### src/rtl/bcd_pkg.sv
// Shared types and constants for the sequential binary-to-BCD converter.
package bcd_pkg;

  typedef enum logic [1:0] {
    IDLE  = 2'd0,
    SHIFT = 2'd1,
    DONE  = 2'd2
  } state_t;

  typedef logic [3:0] bcd_digit_t;

  localparam bcd_digit_t BCD_CORR_THRESH = 4'd5;
  localparam bcd_digit_t BCD_CORR_ADD    = 4'd3;

endpackage

### src/rtl/bcd_add3.sv
// Per-digit double-dabble correction: digits of 5 or more get +3 before the shift.
module bcd_add3
  import bcd_pkg::*;
(
  input  bcd_digit_t digit,
  output bcd_digit_t corrected
);

  always_comb begin
    corrected = digit;
    if (digit >= BCD_CORR_THRESH) corrected = digit + BCD_CORR_ADD;
  end

endmodule

### src/rtl/binary_to_bcd_seq.sv
// Sequential double-dabble converter: one shift-and-correct step per clock,
// framed by a start/done handshake.
module binary_to_bcd_seq
  import bcd_pkg::*;
#(
  parameter int unsigned WIDTH  = 16,
  parameter int unsigned DIGITS = 5
) (
  input  logic                  clk,
  input  logic                  reset,
  input  logic                  start,
  input  logic [WIDTH-1:0]      bin_in,
  output logic                  busy,
  output logic                  done,
  output logic [4*DIGITS-1:0]   bcd_out,
  output logic                  overflow
);

  localparam int unsigned CW = $clog2(WIDTH + 1);
  localparam int unsigned BW = 4 * DIGITS;

  state_t             state, state_next;
  logic [WIDTH-1:0]   bin_sr;
  logic [BW-1:0]      bcd_work;
  logic [BW-1:0]      bcd_corr;
  logic               ovf_acc;
  logic [CW-1:0]      cnt;
  logic [BW+WIDTH-1:0] shift_next;
  logic               shift_out;
  logic               accept;
  logic               last_step;

  for (genvar g = 0; g < DIGITS; g++) begin : g_corr
    bcd_add3 u_add3 (
      .digit     (bcd_work[4*g +: 4]),
      .corrected (bcd_corr[4*g +: 4])
    );
  end

  // The top bit of the corrected top digit leaves the register; a 1 here is a carry worth 10^DIGITS.
  assign shift_out  = bcd_corr[BW-1];
  assign shift_next = {bcd_corr[BW-2:0], bin_sr, 1'b0};

  assign accept    = start && ((state == IDLE) || (state == DONE));
  assign last_step = (state == SHIFT) && (cnt == CW'(1));

  always_ff @(posedge clk or posedge reset) begin
    if (reset) state <= IDLE;
    else       state <= state_next;
  end

  always_comb begin
    state_next = state;
    busy       = 1'b0;
    done       = 1'b0;
    case (state)
      IDLE: begin
        if (start) state_next = SHIFT;
      end
      SHIFT: begin
        busy = 1'b1;
        if (last_step) state_next = DONE;
      end
      DONE: begin
        done       = 1'b1;
        state_next = start ? SHIFT : IDLE;
      end
      default: state_next = IDLE;
    endcase
  end

  always_ff @(posedge clk or posedge reset) begin
    if (reset) begin
      bin_sr   <= '0;
      bcd_work <= '0;
      ovf_acc  <= 1'b0;
      cnt      <= '0;
      bcd_out  <= '0;
      overflow <= 1'b0;
    end else if (accept) begin
      bin_sr   <= bin_in;
      bcd_work <= '0;
      ovf_acc  <= 1'b0;
      cnt      <= CW'(WIDTH);
    end else if (state == SHIFT) begin
      {bcd_work, bin_sr} <= shift_next;
      ovf_acc            <= ovf_acc | shift_out;
      cnt                <= cnt - CW'(1);
      if (last_step) begin
        bcd_out  <= shift_next[BW+WIDTH-1 -: BW];
        overflow <= ovf_acc | shift_out;
      end
    end
  end

endmodule

### config.mk
export PLATFORM = asap7
export DESIGN_NAME = binary_to_bcd_seq
export DESIGN_NICKNAME = d
export VERILOG_FILES = /design/src/rtl/bcd_pkg.sv /design/src/rtl/bcd_add3.sv /design/src/rtl/binary_to_bcd_seq.sv
export SDC_FILE = /design/constraint.sdc
export NUM_CORES = 1
export LEC_CHECK = 0
export ABC_CLOCK_PERIOD_IN_PS = 210
export CORE_AREA = 3 3 14 10.9
export CORNER = BC
export DETAILED_ROUTE_END_ITERATION = 8
export DIE_AREA = 0 0 17 13.9
export DONT_BUFFER_PORTS = 1
export GPL_ROUTABILITY_DRIVEN = 0
export PLACE_DENSITY_LB_ADDON = 0.2
export REMOVE_ABC_BUFFERS = 1
export SETUP_SLACK_MARGIN = 2.0
export SLEW_MARGIN = 20
export SYNTH_ARGS = -nofsm -noshare
export SYNTH_HDL_FRONTEND = slang
export SYNTH_HIERARCHICAL = 1
export SYNTH_MINIMUM_KEEP_SIZE = 0
export SYNTH_SLANG_ARGS = --single-unit
### constraint.sdc
# times in ps, capacitances in fF
create_clock -name clk -period 210 [get_ports clk]
set_input_delay 42 -clock clk [delete_from_list [all_inputs] [get_ports clk]]
set_output_delay 42 -clock clk [all_outputs]
set_load 0.5 [all_outputs]
; Word level (Yosys, flattened, before mapping)
; Index checks and enable logic that the tools add are counted.
[classes]
addsub = 6
n_lt_le_gt_ge = 5
eq_ne = 5
n_mux = 19
bitwise_logic = 2
n_reduce_logical = 7
[ops]
columns = operator, count
row1 = $mux 20, 2
row2 = $mux 16, 2
row3 = $add 4x2->4 const B, 5
row4 = $ge 4x3->1 const B, 5
row5 = $mux 4, 5
row6 = $mux 5, 2
row7 = $pmux 2 s3, 1
row8 = $eq 5x1->1 const B, 1
row9 = $mux 1, 5
row10 = $sub 5x1->5 const B, 1
row11 = $mux 2, 2
row12 = $ne 2x2->1 const B, 2
row13 = $reduce_and 3->1, 1
row14 = $eq 2x1->1 const B, 1
row15 = $eq 2x2->1 const B, 1
row16 = $logic_and 1x1->1, 2
row17 = $logic_not 2->1, 1
row18 = $reduce_and 2->1, 1
row19 = $reduce_bool 2->1, 1
row20 = $logic_or 1x1->1, 1
row21 = $not 1->1, 1
row22 = $or 1x1->1, 1
[word_totals]
regBits = 65
out_inout_bits = 23
word_cells = 51

; Longest topological paths before layout
; Gate-level depths: netlist of the first run.
[logic_depth]
ltp_word = 5
depth_mapped = 6

; Modules after synthesis
; Netlist of the first run, hierarchy kept.
[modules_own_cells]
columns = mod, instances, cells_per_inst, area_per_inst_um2, seq_area_each_um2
row1 = binary_to_bcd_seq, 1, 279, 42.909, 24.640
row2 = bcd_add3, 5, 13, 1.283, 0.000

; Least setup slack after synthesis of the first run
; OpenSTA, ideal clock, no wires.
[synth_timing]
path_type = register to register
start = register state[0]
end = register bcd_out[10]
arrival_ps = 146.5
path_slack_ps = 48.9
path_stages_with_launch = 7
path_buffers = 2
cell_sequence = DFFASRHQNx1 -> INVx3 -> NAND2x2 -> BUFx6f -> BUFx2 -> OR3x1 -> OA21x2
[synth_between]
elab_chain_len = 5
word_cells_on_any_way = 8
cone_classes = eq/ne: 2 / bitwise: 1 / reduce/logical: 5
[synth_rtl]
columns = item, line
row1 = start: declaration, binary_to_bcd_seq.sv:22  ; state_t state, state_next;
row2 = start signal: assignment, binary_to_bcd_seq.sv:49  ; else state <= state_next;
row3 = $eq 2x2->1 / $logic_not 2->1 (equally long branches), binary_to_bcd_seq.sv:44  ; assign accept = start && ((state == IDLE) || (state == DONE));
row4 = $logic_or 1x1->1, binary_to_bcd_seq.sv:44
row5 = $logic_and 1x1->1, binary_to_bcd_seq.sv:44
row6 = $not 1->1 (no source line), -
row7 = $reduce_and 3->1 (no source line) (*), -
row8 = end signal: assignment, binary_to_bcd_seq.sv:90  ; bcd_out <= shift_next[BW+WIDTH-1 -: BW];
row9 = end: declaration, binary_to_bcd_seq.sv:15  ; output logic [4*DIGITS-1:0] bcd_out,
; Every way passes the cells marked *; elsewhere a longest branch is shown, timed or not.
; A chain may end at the register's enable or synchronous reset.

; Final worst setup path of the first run
[layout_timing]
start = register state[0]
end = output done
[layout_between]
elab_chain_len = 2
[layout_rtl]
columns = item, line
row1 = $eq 2x2->1, binary_to_bcd_seq.sv:56  ; case (state)
row2 = $mux 1, binary_to_bcd_seq.sv:56
row3 = end: declaration, binary_to_bcd_seq.sv:14  ; output logic done,
; Every way passes these cells.

==> reports/results.ini, run 1 <==
[finish]
design_area_sq_um = 56.34
syn_to_final_growth_pct = 14.22
antenna_cells = 0
fin_nets = 445
final_util_pct = 67.98
drive_gt1_share_pct = 24.59

[setup_path]
max_stage_delay_ps = 54
path_max_fanout = 36
cp_top_family = flip-flops
worstPathCellList = INVx3 > BUFx6f > NOR2x2
startpoint = state[0]
startpoint_type = register
path_class = register to output pin
r2r_start = state[0]
critPathArrivalTime_ps = 164
required_ps = 168
cp_slowest_cell = DFFASRHQNx1
cp.buffers_inverters = 2
cp-end-kind = output pin

[cts]
htree_num_levels = 3
clk_latency_ps = 45
cts_buffer_depth = 2
cts_root_buffer = BUFx4
cts_inserted_buffers = 9
cts.sinks = 65
clk_pin_slew_worst_paths_ps = 15
tritoncts = built

[drt]
wl_m2_um = 322
routed.top_layer = M5
wirelength_um = 945
drtIter0Drc = 79
first_pass_iters = 6
via_count = 3402
via_per_inst = 6.986
routed-wl-m4_um = 126
ant_nets = 0
wl_per_cell_um = 1.940
wl_m3_um = 447
drc = 0

[run]
cap_violations = 0

[floorplan]
die_x_um = 17
start_util_pct = 59.52
rows = 28
die_h_um = 13.90
dieArea_sq_um = 236.3
pin_count = 42
core_area_sq_um = 82.87

[timing]
finalCritPeriodShare_pct = 98.26
setup_viol = 0
drv_slew = 0
relSlewSlack_pct = 77.96
finalCriticalPeriod_ps = 206.3
finalHoldViolCount = 0
fmax_mhz = 4846
fin_worst_skew_ps = 2.799
worst_pin_slew_ps = 70.52

[pwr]
peakVddDrop_uv = 18110
p_per_area_mw_per_mm2 = 44650
p_leak_nw = 25.27

[placement]
port_buffers = 0
hpwl_um = 667.1
placed_area_sq_um = 53.03

[grt]
track_usage_pct = 4.832
grt_max_degree = 37
grt_pass1_vias = 3074
grt_pass1_wl_um = 1505
overflow = 0

[yosys]
yosysSeqAreaShare_pct = 49.96
syn-cell-area_sq_um = 49.32
yosys_warnings = 37
avgSynthCellArea_sq_um = 0.1434
ys_ff_latch = 65
synthCells = 344
synth_cell_type_count = 30

[min_path]
hp-class = input port to asynchronous set/reset pin

[status]
status = completed

-- layer usage --
metal  global-route usage, %  vias to the layer above
M7                         0                        -
M6                         0                        0
M5                     1.815                        0
M4                     2.799                       42
M3                     8.781                      204
M2                     10.37                     1891
M1                         -                     1265
-- logic make-up (layout without fill, tap and decap cells) --
kind of cell / count (synthesis) / count (layout) / synth area share, %
flops: 65 / 65 / 49.96
simple gates: 82 / 82 / 15.05
buf+inv: 79 / 102 / 8.868
xor+xnor: 5 / 5 / 1.626
compound gates: 112 / 112 / 24.42
other cells: 1 / 65 / 0.08868
-- placed cells by master (no fill, tap or decap), types with 2 or more instances in the layout --
cell,instances
BUFx3,5
BUFx2,21
BUFx12,2
INVx1,51
XOR2x2,5
OA21x2,27
BUFx6f,4
AOI21x1,18
DFFASRHQNx1,65
INVx2,7
NOR2x2,2
TIEHIx1,65
AO221x1,2
INVx3,2
NAND2x1,6
OR3x1,21
AO32x1,21
BUFx4,9
OAI21x1,5
AND3x1,14
AND2x2,3
OA211x2,10
NOR2x1,30
AO21x1,23
AO21x2,5
-- layout make-up --
class	count	area, sq um
fillers	461	26.54
flip-flops and latches	65	24.64
multi-input cells	199	20.32
tie cells	65	2.843
inverters	59	2.712
repair buffers	27	2.333
clock buffers	15	1.779
well taps	56	1.633
clock inverters	1	0.07290
-- worst paths after layout --
kind,cells past startpoint,slack [ps],endpoint
worst min-delay path,2,4,bcd_out[7]
worst min register to register,2,50,bin_sr[12]
worst max register to register,5,14,cnt[4]
worst max-delay path,3,4,done
max in group asynchronous,3,153,bcd_out[14]
min in group clk,3,7,bin_sr[2]
-- state kept, by name, summed over array words and instances (netlist names) --
signal	flops
bcd_out	20
bcd_work	20
bin_sr	16
cnt	5
overflow	1
ovf_acc	1
state	2
-- power breakdown --
group	switching [mW]	total, mW	internal, mW
Sequential	0.101	0.895	0.794
Clock	0.159	0.367	0.207
Combinational	0.671	1.25	0.582
-- timing repair --
| item | CTS | global route |
|---|---|---|
| gates resized for setup | 0 | 1 |
| hold endpoints to repair | 26 | 2 |
| setup endpoints to repair | 1 | 1 |
| pin swaps | 1 | 0 |
| setup buffers | 1 | 0 |
| hold buffers | 16 | 2 |
| gates cloned | 0 | 0 |
-- synthesized netlist by cell type, drive strengths merged --
cell type / count / share of area [%]
INV: 59 / 5.5
OR3: 22 / 3.9
BUF: 20 / 3.4
OA21: 27 / 5.6
OA211: 10 / 2.4
OAI21: 5 / 1.2
XOR2: 5 / 1.6
AOI21: 18 / 4.3
NOR2: 32 / 5.8
AND5: 1 / 0.24
AND3: 14 / 2.5
AO21: 28 / 5.1
NOR3: 1 / 0.33
NAND2: 7 / 1.4
TIEHI: 1 / 0.089
AO32: 21 / 5.0
OR2: 1 / 0.18
AOI211: 1 / 0.35
OR4: 1 / 0.21
DFFASRHQN: 65 / 50
AND2: 3 / 0.53
AO221: 2 / 0.59
-- through the flow --
step / power [mW] / hold slack (ps) / std cells / TNS, ps / setup WS (ps)
finish: 2.515 / 4.153 / 487 / 0 / 3.650
global route: 2.605 / 2.377 / 487 / -0.1841 / -0.1841
CTS: 2.521 / 0.02784 / 485 / 0 / 12.07
detailed placement: 2.146 / 37.99 / 452 / 0 / 30.49
global placement: 2.122 / 38.10 / 452 / 0 / 32.41
floorplan: 1.989 / 43.49 / 388 / -2012 / -43.96
(Power assumes the default switching activity.)
==> run 2: changes to the inputs <==
--- a/config.mk
+++ b/config.mk
@@ -8,6 +8,7 @@
 export ABC_CLOCK_PERIOD_IN_PS = 210
 export CORE_AREA = 3 3 14 10.9
 export CORNER = BC
+export CTS_BUF_LIST = BUFx4_ASAP7_75t_R
 export DETAILED_ROUTE_END_ITERATION = 8
 export DIE_AREA = 0 0 17 13.9
 export DONT_BUFFER_PORTS = 1
==> run 2 against run 1 <==
Compared with the run above:
- global-route usage barely moved
- via count decreased by 0.41%
- setup slack worse by 0.80 ps
- cell count did not move
- sequential power barely moved
- worst hold slack worse by 0.34 ps
- maximum frequency decreased by 0.38%
- non-clock buffer count stayed put
- core utilization down 0.46 points
==> reports/results.ini, run 2 (same netlist as run 1, synthesis figures left out) <==
[status]
status = completed

[grt]
track_usage_pct = 4.881  ; +0.049 points
grt_max_degree = 37  ; unchanged
grt_pass1_vias = 3088  ; +0.46%
grt_pass1_wl_um = 1511  ; +0.40%
overflow = 0  ; unchanged

[pwr]
p_clk_share_pct = 12.4  ; -2.2 points
internal_power_mw = 1.519  ; -4.1%
seq_power_share_pct = 36.5  ; +0.9 points
swShare_pct = 38.04  ; +1.0 points
peakVddDrop_uv = 18150  ; +0.24%
power_switching_mw = 0.9325  ; +0.14%
p_leak_nw = 24.86  ; -1.6%
p_per_area_mw_per_mm2 = 43810  ; -1.9%
combPwrFrac_pct = 51.1  ; +1.3 points

[timing]
worst_pin_slew_ps = 74.78  ; +4.261 ps
finalHoldViolCount = 0  ; unchanged
setup_viol = 0  ; unchanged
fmax_mhz = 4827  ; -0.38%
fin_worst_skew_ps = 2.983  ; +0.1845 ps
worst_slack_ps = 2.853  ; -0.7975 ps
finalCriticalPeriod_ps = 207.1  ; +0.7975 ps
setup_tns_ps = 0  ; unchanged
drv_slew = 0  ; unchanged
holdWs_ps = 3.818  ; -0.3350 ps
finalCritPeriodShare_pct = 98.64  ; +0.38 points
relSlewSlack_pct = 76.63  ; -1.3 points

[floorplan]
dieArea_sq_um = 236.3  ; unchanged
start_util_pct = 59.52  ; unchanged
die_h_um = 13.90  ; unchanged
pin_count = 42  ; unchanged
die_x_um = 17  ; unchanged
rows = 28  ; unchanged
core_area_sq_um = 82.87  ; unchanged

[setup_path]
critPathArrivalTime_ps = 165  ; about the same
cp.depth = 3  ; unchanged
cp-end-kind = output pin
cp_top_family = flip-flops
startpoint_type = register
rr_endpoint = cnt[4]
cp_slowest_cell = DFFASRHQNx1
startpoint = state[0]
required_ps = 168  ; about the same
worstPathCellList = INVx3 > BUFx6f > NOR2x2
r2r_start = state[0]
worstSetupEndpoint = done
reg2regPathDepth = 5  ; unchanged
max_stage_delay_ps = 54  ; about the same
path_class = register to output pin
r2r_slack_ps = 13  ; about the same
path_max_fanout = 36  ; unchanged
cp.buffers_inverters = 2  ; unchanged

[drt]
wl_per_cell_um = 1.945  ; +0.21%
ant_nets = 0  ; unchanged
drtIter0Drc = 78  ; -1.3%
via_per_inst = 6.957  ; -0.41%
first_pass_iters = 4  ; -2
wirelength_um = 947  ; +0.21%
drc = 0  ; unchanged
via_count = 3388  ; -0.41%

[cts]
cts.sinks = 65  ; unchanged
clk_latency_ps = 46  ; about the same
htree_num_levels = 3  ; unchanged
cts_inserted_buffers = 9  ; unchanged
cts_buffer_depth = 2  ; unchanged
clk_pin_slew_worst_paths_ps = 16  ; about the same
cts_root_buffer = BUFx4
tritoncts = built

[placement]
placed_cells = 452  ; unchanged
dp_slack_ps = 30.49  ; unchanged
hpwl_um = 667.1  ; unchanged
port_buffers = 0  ; unchanged

[finish]
nFillCells = 463  ; +0.43%
fin_nets = 445  ; unchanged
drive_gt1_share_pct = 24.59  ; unchanged
antenna_cells = 0  ; unchanged
reg_top3 = bcd_out x20, bcd_work x20, bin_sr x16
syn_to_final_growth_pct = 13.45
final_cell_mix = DFFASRHQNx1 (65), TIEHIx1 (65), INVx1 (51), NOR2x1 (30), OA21x2 (27)
fin_cells = 487  ; unchanged

[min_path]
hp-class = input port to asynchronous set/reset pin

[run]
cap_violations = 0  ; unchanged

## run 2: area by class of cell
| cell class | count | area [sq um] | share of cell area, % |
|---|---|---|---|
| Tie cell | 65 | 2.843 | 5.081 |
| Clock inverter | 4 | 0.2479 | 0.4429 |
| Clock buffer | 12 | 1.225 | 2.189 |
| Sequential cell | 65 | 24.64 | 44.03 |
| Timing Repair Buffer | 27 | 2.333 | 4.169 |
| Tap cell | 56 | 1.633 | 2.918 |
| Multi-Input combinational cell | 199 | 20.32 | 36.32 |
| Inverter | 59 | 2.712 | 4.846 |
## run 2: repair_timing
item	4_1_cts	5_1_grt
hold buffers	17	1
endpoints found under the hold margin	27	1
setup buffers	1	0
endpoints found under the setup margin	1	1
gates resized for setup	0	1
pin swaps	1	0
## run 2: power groups by stage
| stage | registers, mW | logic (mW) | clock network (mW) |
|---|---|---|---|
| after floorplan | 0.905 | 1.08 | 0 |
| after detailed placement | 0.909 | 1.24 | 0 |
| final | 0.895 | 1.25 | 0.303 |
| after global routing | 0.906 | 1.32 | 0.320 |
| after CTS | 0.896 | 1.25 | 0.307 |
| after global placement | 0.906 | 1.22 | 0 |
## run 2: worst min path at each step
stage / start / endpoint / slack, ps
after global routing: reset / bcd_out[8] / 2
after floorplan: bin_in[10] / bin_sr[10] / 43
after global placement: reset / bcd_out[10] / 38
after CTS: bin_in[5] / bin_sr[5] / 0.4
final: reset / bcd_out[8] / 4
after detailed placement: reset / bcd_out[7] / 38
## run 2: metrics by stage
stage | utilization (%) | area (sq um) | power (mW)
detailed placement | 63.99 | 53.03 | 2.146
global route | 67.52 | 55.96 | 2.543
global placement | 63.99 | 53.03 | 2.122
floorplan | - | 50.45 | 1.989
CTS | 67.36 | 55.83 | 2.458
finish | 67.52 | 55.96 | 2.452
## run 2: layer usage
metal | global-route usage (%) | vias up | part of all wire (%) | wire (um)
M7 | 0 | - | 0 | 0
M5 | 2.084 | 0 | 5.8 | 55
M4 | 2.699 | 44 | 12 | 115
M2 | 10.37 | 1880 | 35 | 330
M1 | - | 1265 | - | -
M3 | 8.869 | 199 | 47 | 445
M6 | 0 | 0 | 0 | 0
==> run 3: changes to the inputs <==
--- a/config.mk
+++ b/config.mk
@@ -6,11 +6,11 @@
 export NUM_CORES = 1
 export LEC_CHECK = 0
 export ABC_CLOCK_PERIOD_IN_PS = 210
-export CORE_AREA = 3 3 14 10.9
+export CORE_AREA = 3 3 17.3 13.3
 export CORNER = BC
 export CTS_BUF_LIST = BUFx4_ASAP7_75t_R
 export DETAILED_ROUTE_END_ITERATION = 8
-export DIE_AREA = 0 0 17 13.9
+export DIE_AREA = 0 0 20.3 16.3
 export DONT_BUFFER_PORTS = 1
 export GPL_ROUTABILITY_DRIVEN = 0
 export PLACE_DENSITY_LB_ADDON = 0.2
==> run 3 against run 2 <==
Compared with the run above:
- critical path depth stayed put
- setup slack better by 17 ps
- first-iteration DRC count increased by 1.3%
- critical path type unchanged
- combinational power barely moved
- wire length grew 9.4%
- core utilization fell by 28 points
- via count is 0.50% higher
- global-route usage shrank 1.1 points
- cell count is 3.5% higher
- total power down 1.0%
- clock skew fell by 0.59 ps
- non-clock buffer count grew 2
==> reports/results.ini, run 3 (same netlist as run 1, synthesis figures left out) <==
[floorplan]
die_x_um = 20.30  ; +19%
dieArea_sq_um = 330.9  ; +40%
rows = 37  ; +32%
pin_count = 42  ; unchanged
start_util_pct = 34.63  ; -25 points
core_area_sq_um = 142.4  ; +72%
die_h_um = 16.30  ; +17%

[finish]
nFillCells = 751  ; +62%
drive_gt1_share_pct = 24.19  ; -0.41 points
fin_nets = 447  ; +0.45%
syn_to_final_growth_pct = 14.22
design_area_sq_um = 56.34  ; +0.68%
antenna_cells = 0  ; unchanged
reg_top3 = bcd_out x20, bcd_work x20, bin_sr x16
final_cell_mix = DFFASRHQNx1 (65), TIEHIx1 (65), INVx1 (51), NOR2x1 (31), OA21x2 (27)

[cts]
clk_pin_slew_worst_paths_ps = 15  ; about the same
cts_inserted_buffers = 9  ; unchanged
cts_root_buffer = BUFx4
htree_num_levels = 3  ; unchanged
tritoncts = built
cts_buffer_depth = 2  ; unchanged
post_cts_resized = 0  ; unchanged
clk_latency_ps = 45  ; about the same
cts.sinks = 65  ; unchanged

[setup_path]
critPathArrivalTime_ps = 148  ; -17 ps
cp_top_family = flip-flops
startpoint_type = register
cp-end-kind = output pin
cp_slowest_cell = DFFASRHQNx1
required_ps = 168  ; about the same
max_stage_delay_ps = 50  ; -4 ps
worstPathCellList = INVx3 > BUFx3 > NOR2x1
cp.buffers_inverters = 2  ; unchanged
path_class = register to output pin
path_max_fanout = 16  ; -56%

[drt]
wirelength_um = 1036  ; +9.4%
drtIter0Drc = 79  ; +1.3%
drc = 0  ; unchanged
wl_per_cell_um = 2.056  ; +5.7%
first_pass_iters = 3  ; -1
via_per_inst = 6.756  ; -2.9%
via_count = 3405  ; +0.50%
ant_nets = 0  ; unchanged

[run]
cap_violations = 0  ; unchanged

[timing]
worst_pin_slew_ps = 96.28  ; +21.50 ps
fmax_mhz = 5253  ; +8.8%
finalHoldViolCount = 0  ; unchanged
finalCriticalPeriod_ps = 190.4  ; -16.80 ps
relSlewSlack_pct = 69.91  ; -6.7 points
setup_viol = 0  ; unchanged
finalCritPeriodShare_pct = 90.64  ; -8.0 points
drv_slew = 0  ; unchanged
rsz0062_at_grt = false
fin_worst_skew_ps = 2.396  ; -0.5876 ps
setup_tns_ps = 0  ; unchanged

[placement]
port_buffers = 0  ; unchanged
placed_area_sq_um = 53.73  ; +1.3%
hpwl_um = 725.8  ; +8.8%

[pwr]
p_leak_nw = 24.87  ; about the same
peakVddDrop_uv = 8987  ; -50%
p_per_area_mw_per_mm2 = 43070  ; -1.7%

[grt]
overflow = 0  ; unchanged
grt_max_degree = 37  ; unchanged
grt_pass1_vias = 3045  ; -1.4%
track_usage_pct = 3.783  ; -1.1 points
grt_pass1_wl_um = 1598  ; +5.8%

[min_path]
hp-class = input port to asynchronous set/reset pin

[status]
status = completed

run 3: cell types whose count changed in the layout (fill, tap and decap cells not counted):
cell    change
BUFx3       +3
INVx3       -1
NOR2x2      -1
BUFx4       -2
BUFx2       -1
NOR2x1      +1
run 3: path summary, 6_finish.rpt:
kind                       startpoint      endpoint  slack, ps  depth (start not counted)
max                          state[0]          done         20                          3
min in group clk           bin_in[10]    bin_sr[10]          7                          3
min                             reset    bcd_out[4]          1                          1
min reg2reg                bin_sr[10]    bin_sr[10]         49                          2
max reg2reg                  state[0]     bin_sr[0]         22                          6
max in group asynchronous       reset  bcd_work[10]        145                          2
run 3: through the flow:
stage / setup WS, ps / hold slack (ps) / instances / total power, mW / util [%]
detailed placement: 34.50 / 44.06 / 472 / 2.155 / 37.73
global route: 10.97 / 0.8923 / 504 / 2.530 / 39.56
CTS: 17.03 / 0.9366 / 504 / 2.445 / 39.56
global placement: 36.22 / 43.87 / 472 / 2.146 / 37.73
finish: 19.65 / 1.057 / 504 / 2.426 / 39.56
floorplan: -43.96 / 43.49 / 388 / 1.989 / -
run 3: where the power goes:
part | internal (mW) | switching (mW)
combinational | 0.587 | 0.671
clock | 0.118 | 0.156
sequential | 0.795 | 0.0988
total | 1.50 | 0.926
run 3: layout make-up:
type                    count  area, sq um  area share (%)
multi-input cells         199        20.27           35.97
clock inverters             3       0.1750          0.3106
repair buffers             29        2.522           4.477
clock buffers              10        1.021           1.812
inverters                  59        2.712           4.814
well taps                  74        2.158           3.830
tie cells                  65        2.843           5.047
flip-flops and latches     65        24.64           43.74
run 3: routing by layer:
layer | track usage, % | share of wire [%] | routed length (um) | up-vias
M1 | - | - | - | 1266
M7 | 0 | 0 | 0 | -
M4 | 2.096 | 9.8 | 102 | 41
M5 | 1.489 | 5.3 | 55 | 0
M2 | 8.344 | 40 | 417 | 1931
M6 | 0 | 0 | 0 | 0
M3 | 6.708 | 44 | 461 | 167
run 3: timing repair:
action	4_1_cts	5_1_grt
hold buffers	17	0
endpoints found under the hold margin	16	0
setup buffers	2	0
setup endpoints to repair	1	0
run 3: worst reg2reg max path, stage by stage (launching register included):
cell and delay (ps):
DFFASRHQNx1 49, INVx3 11, NAND2x2 10, BUFx3 23, AND2x2 40, AO32x1 28
BUFx2 14
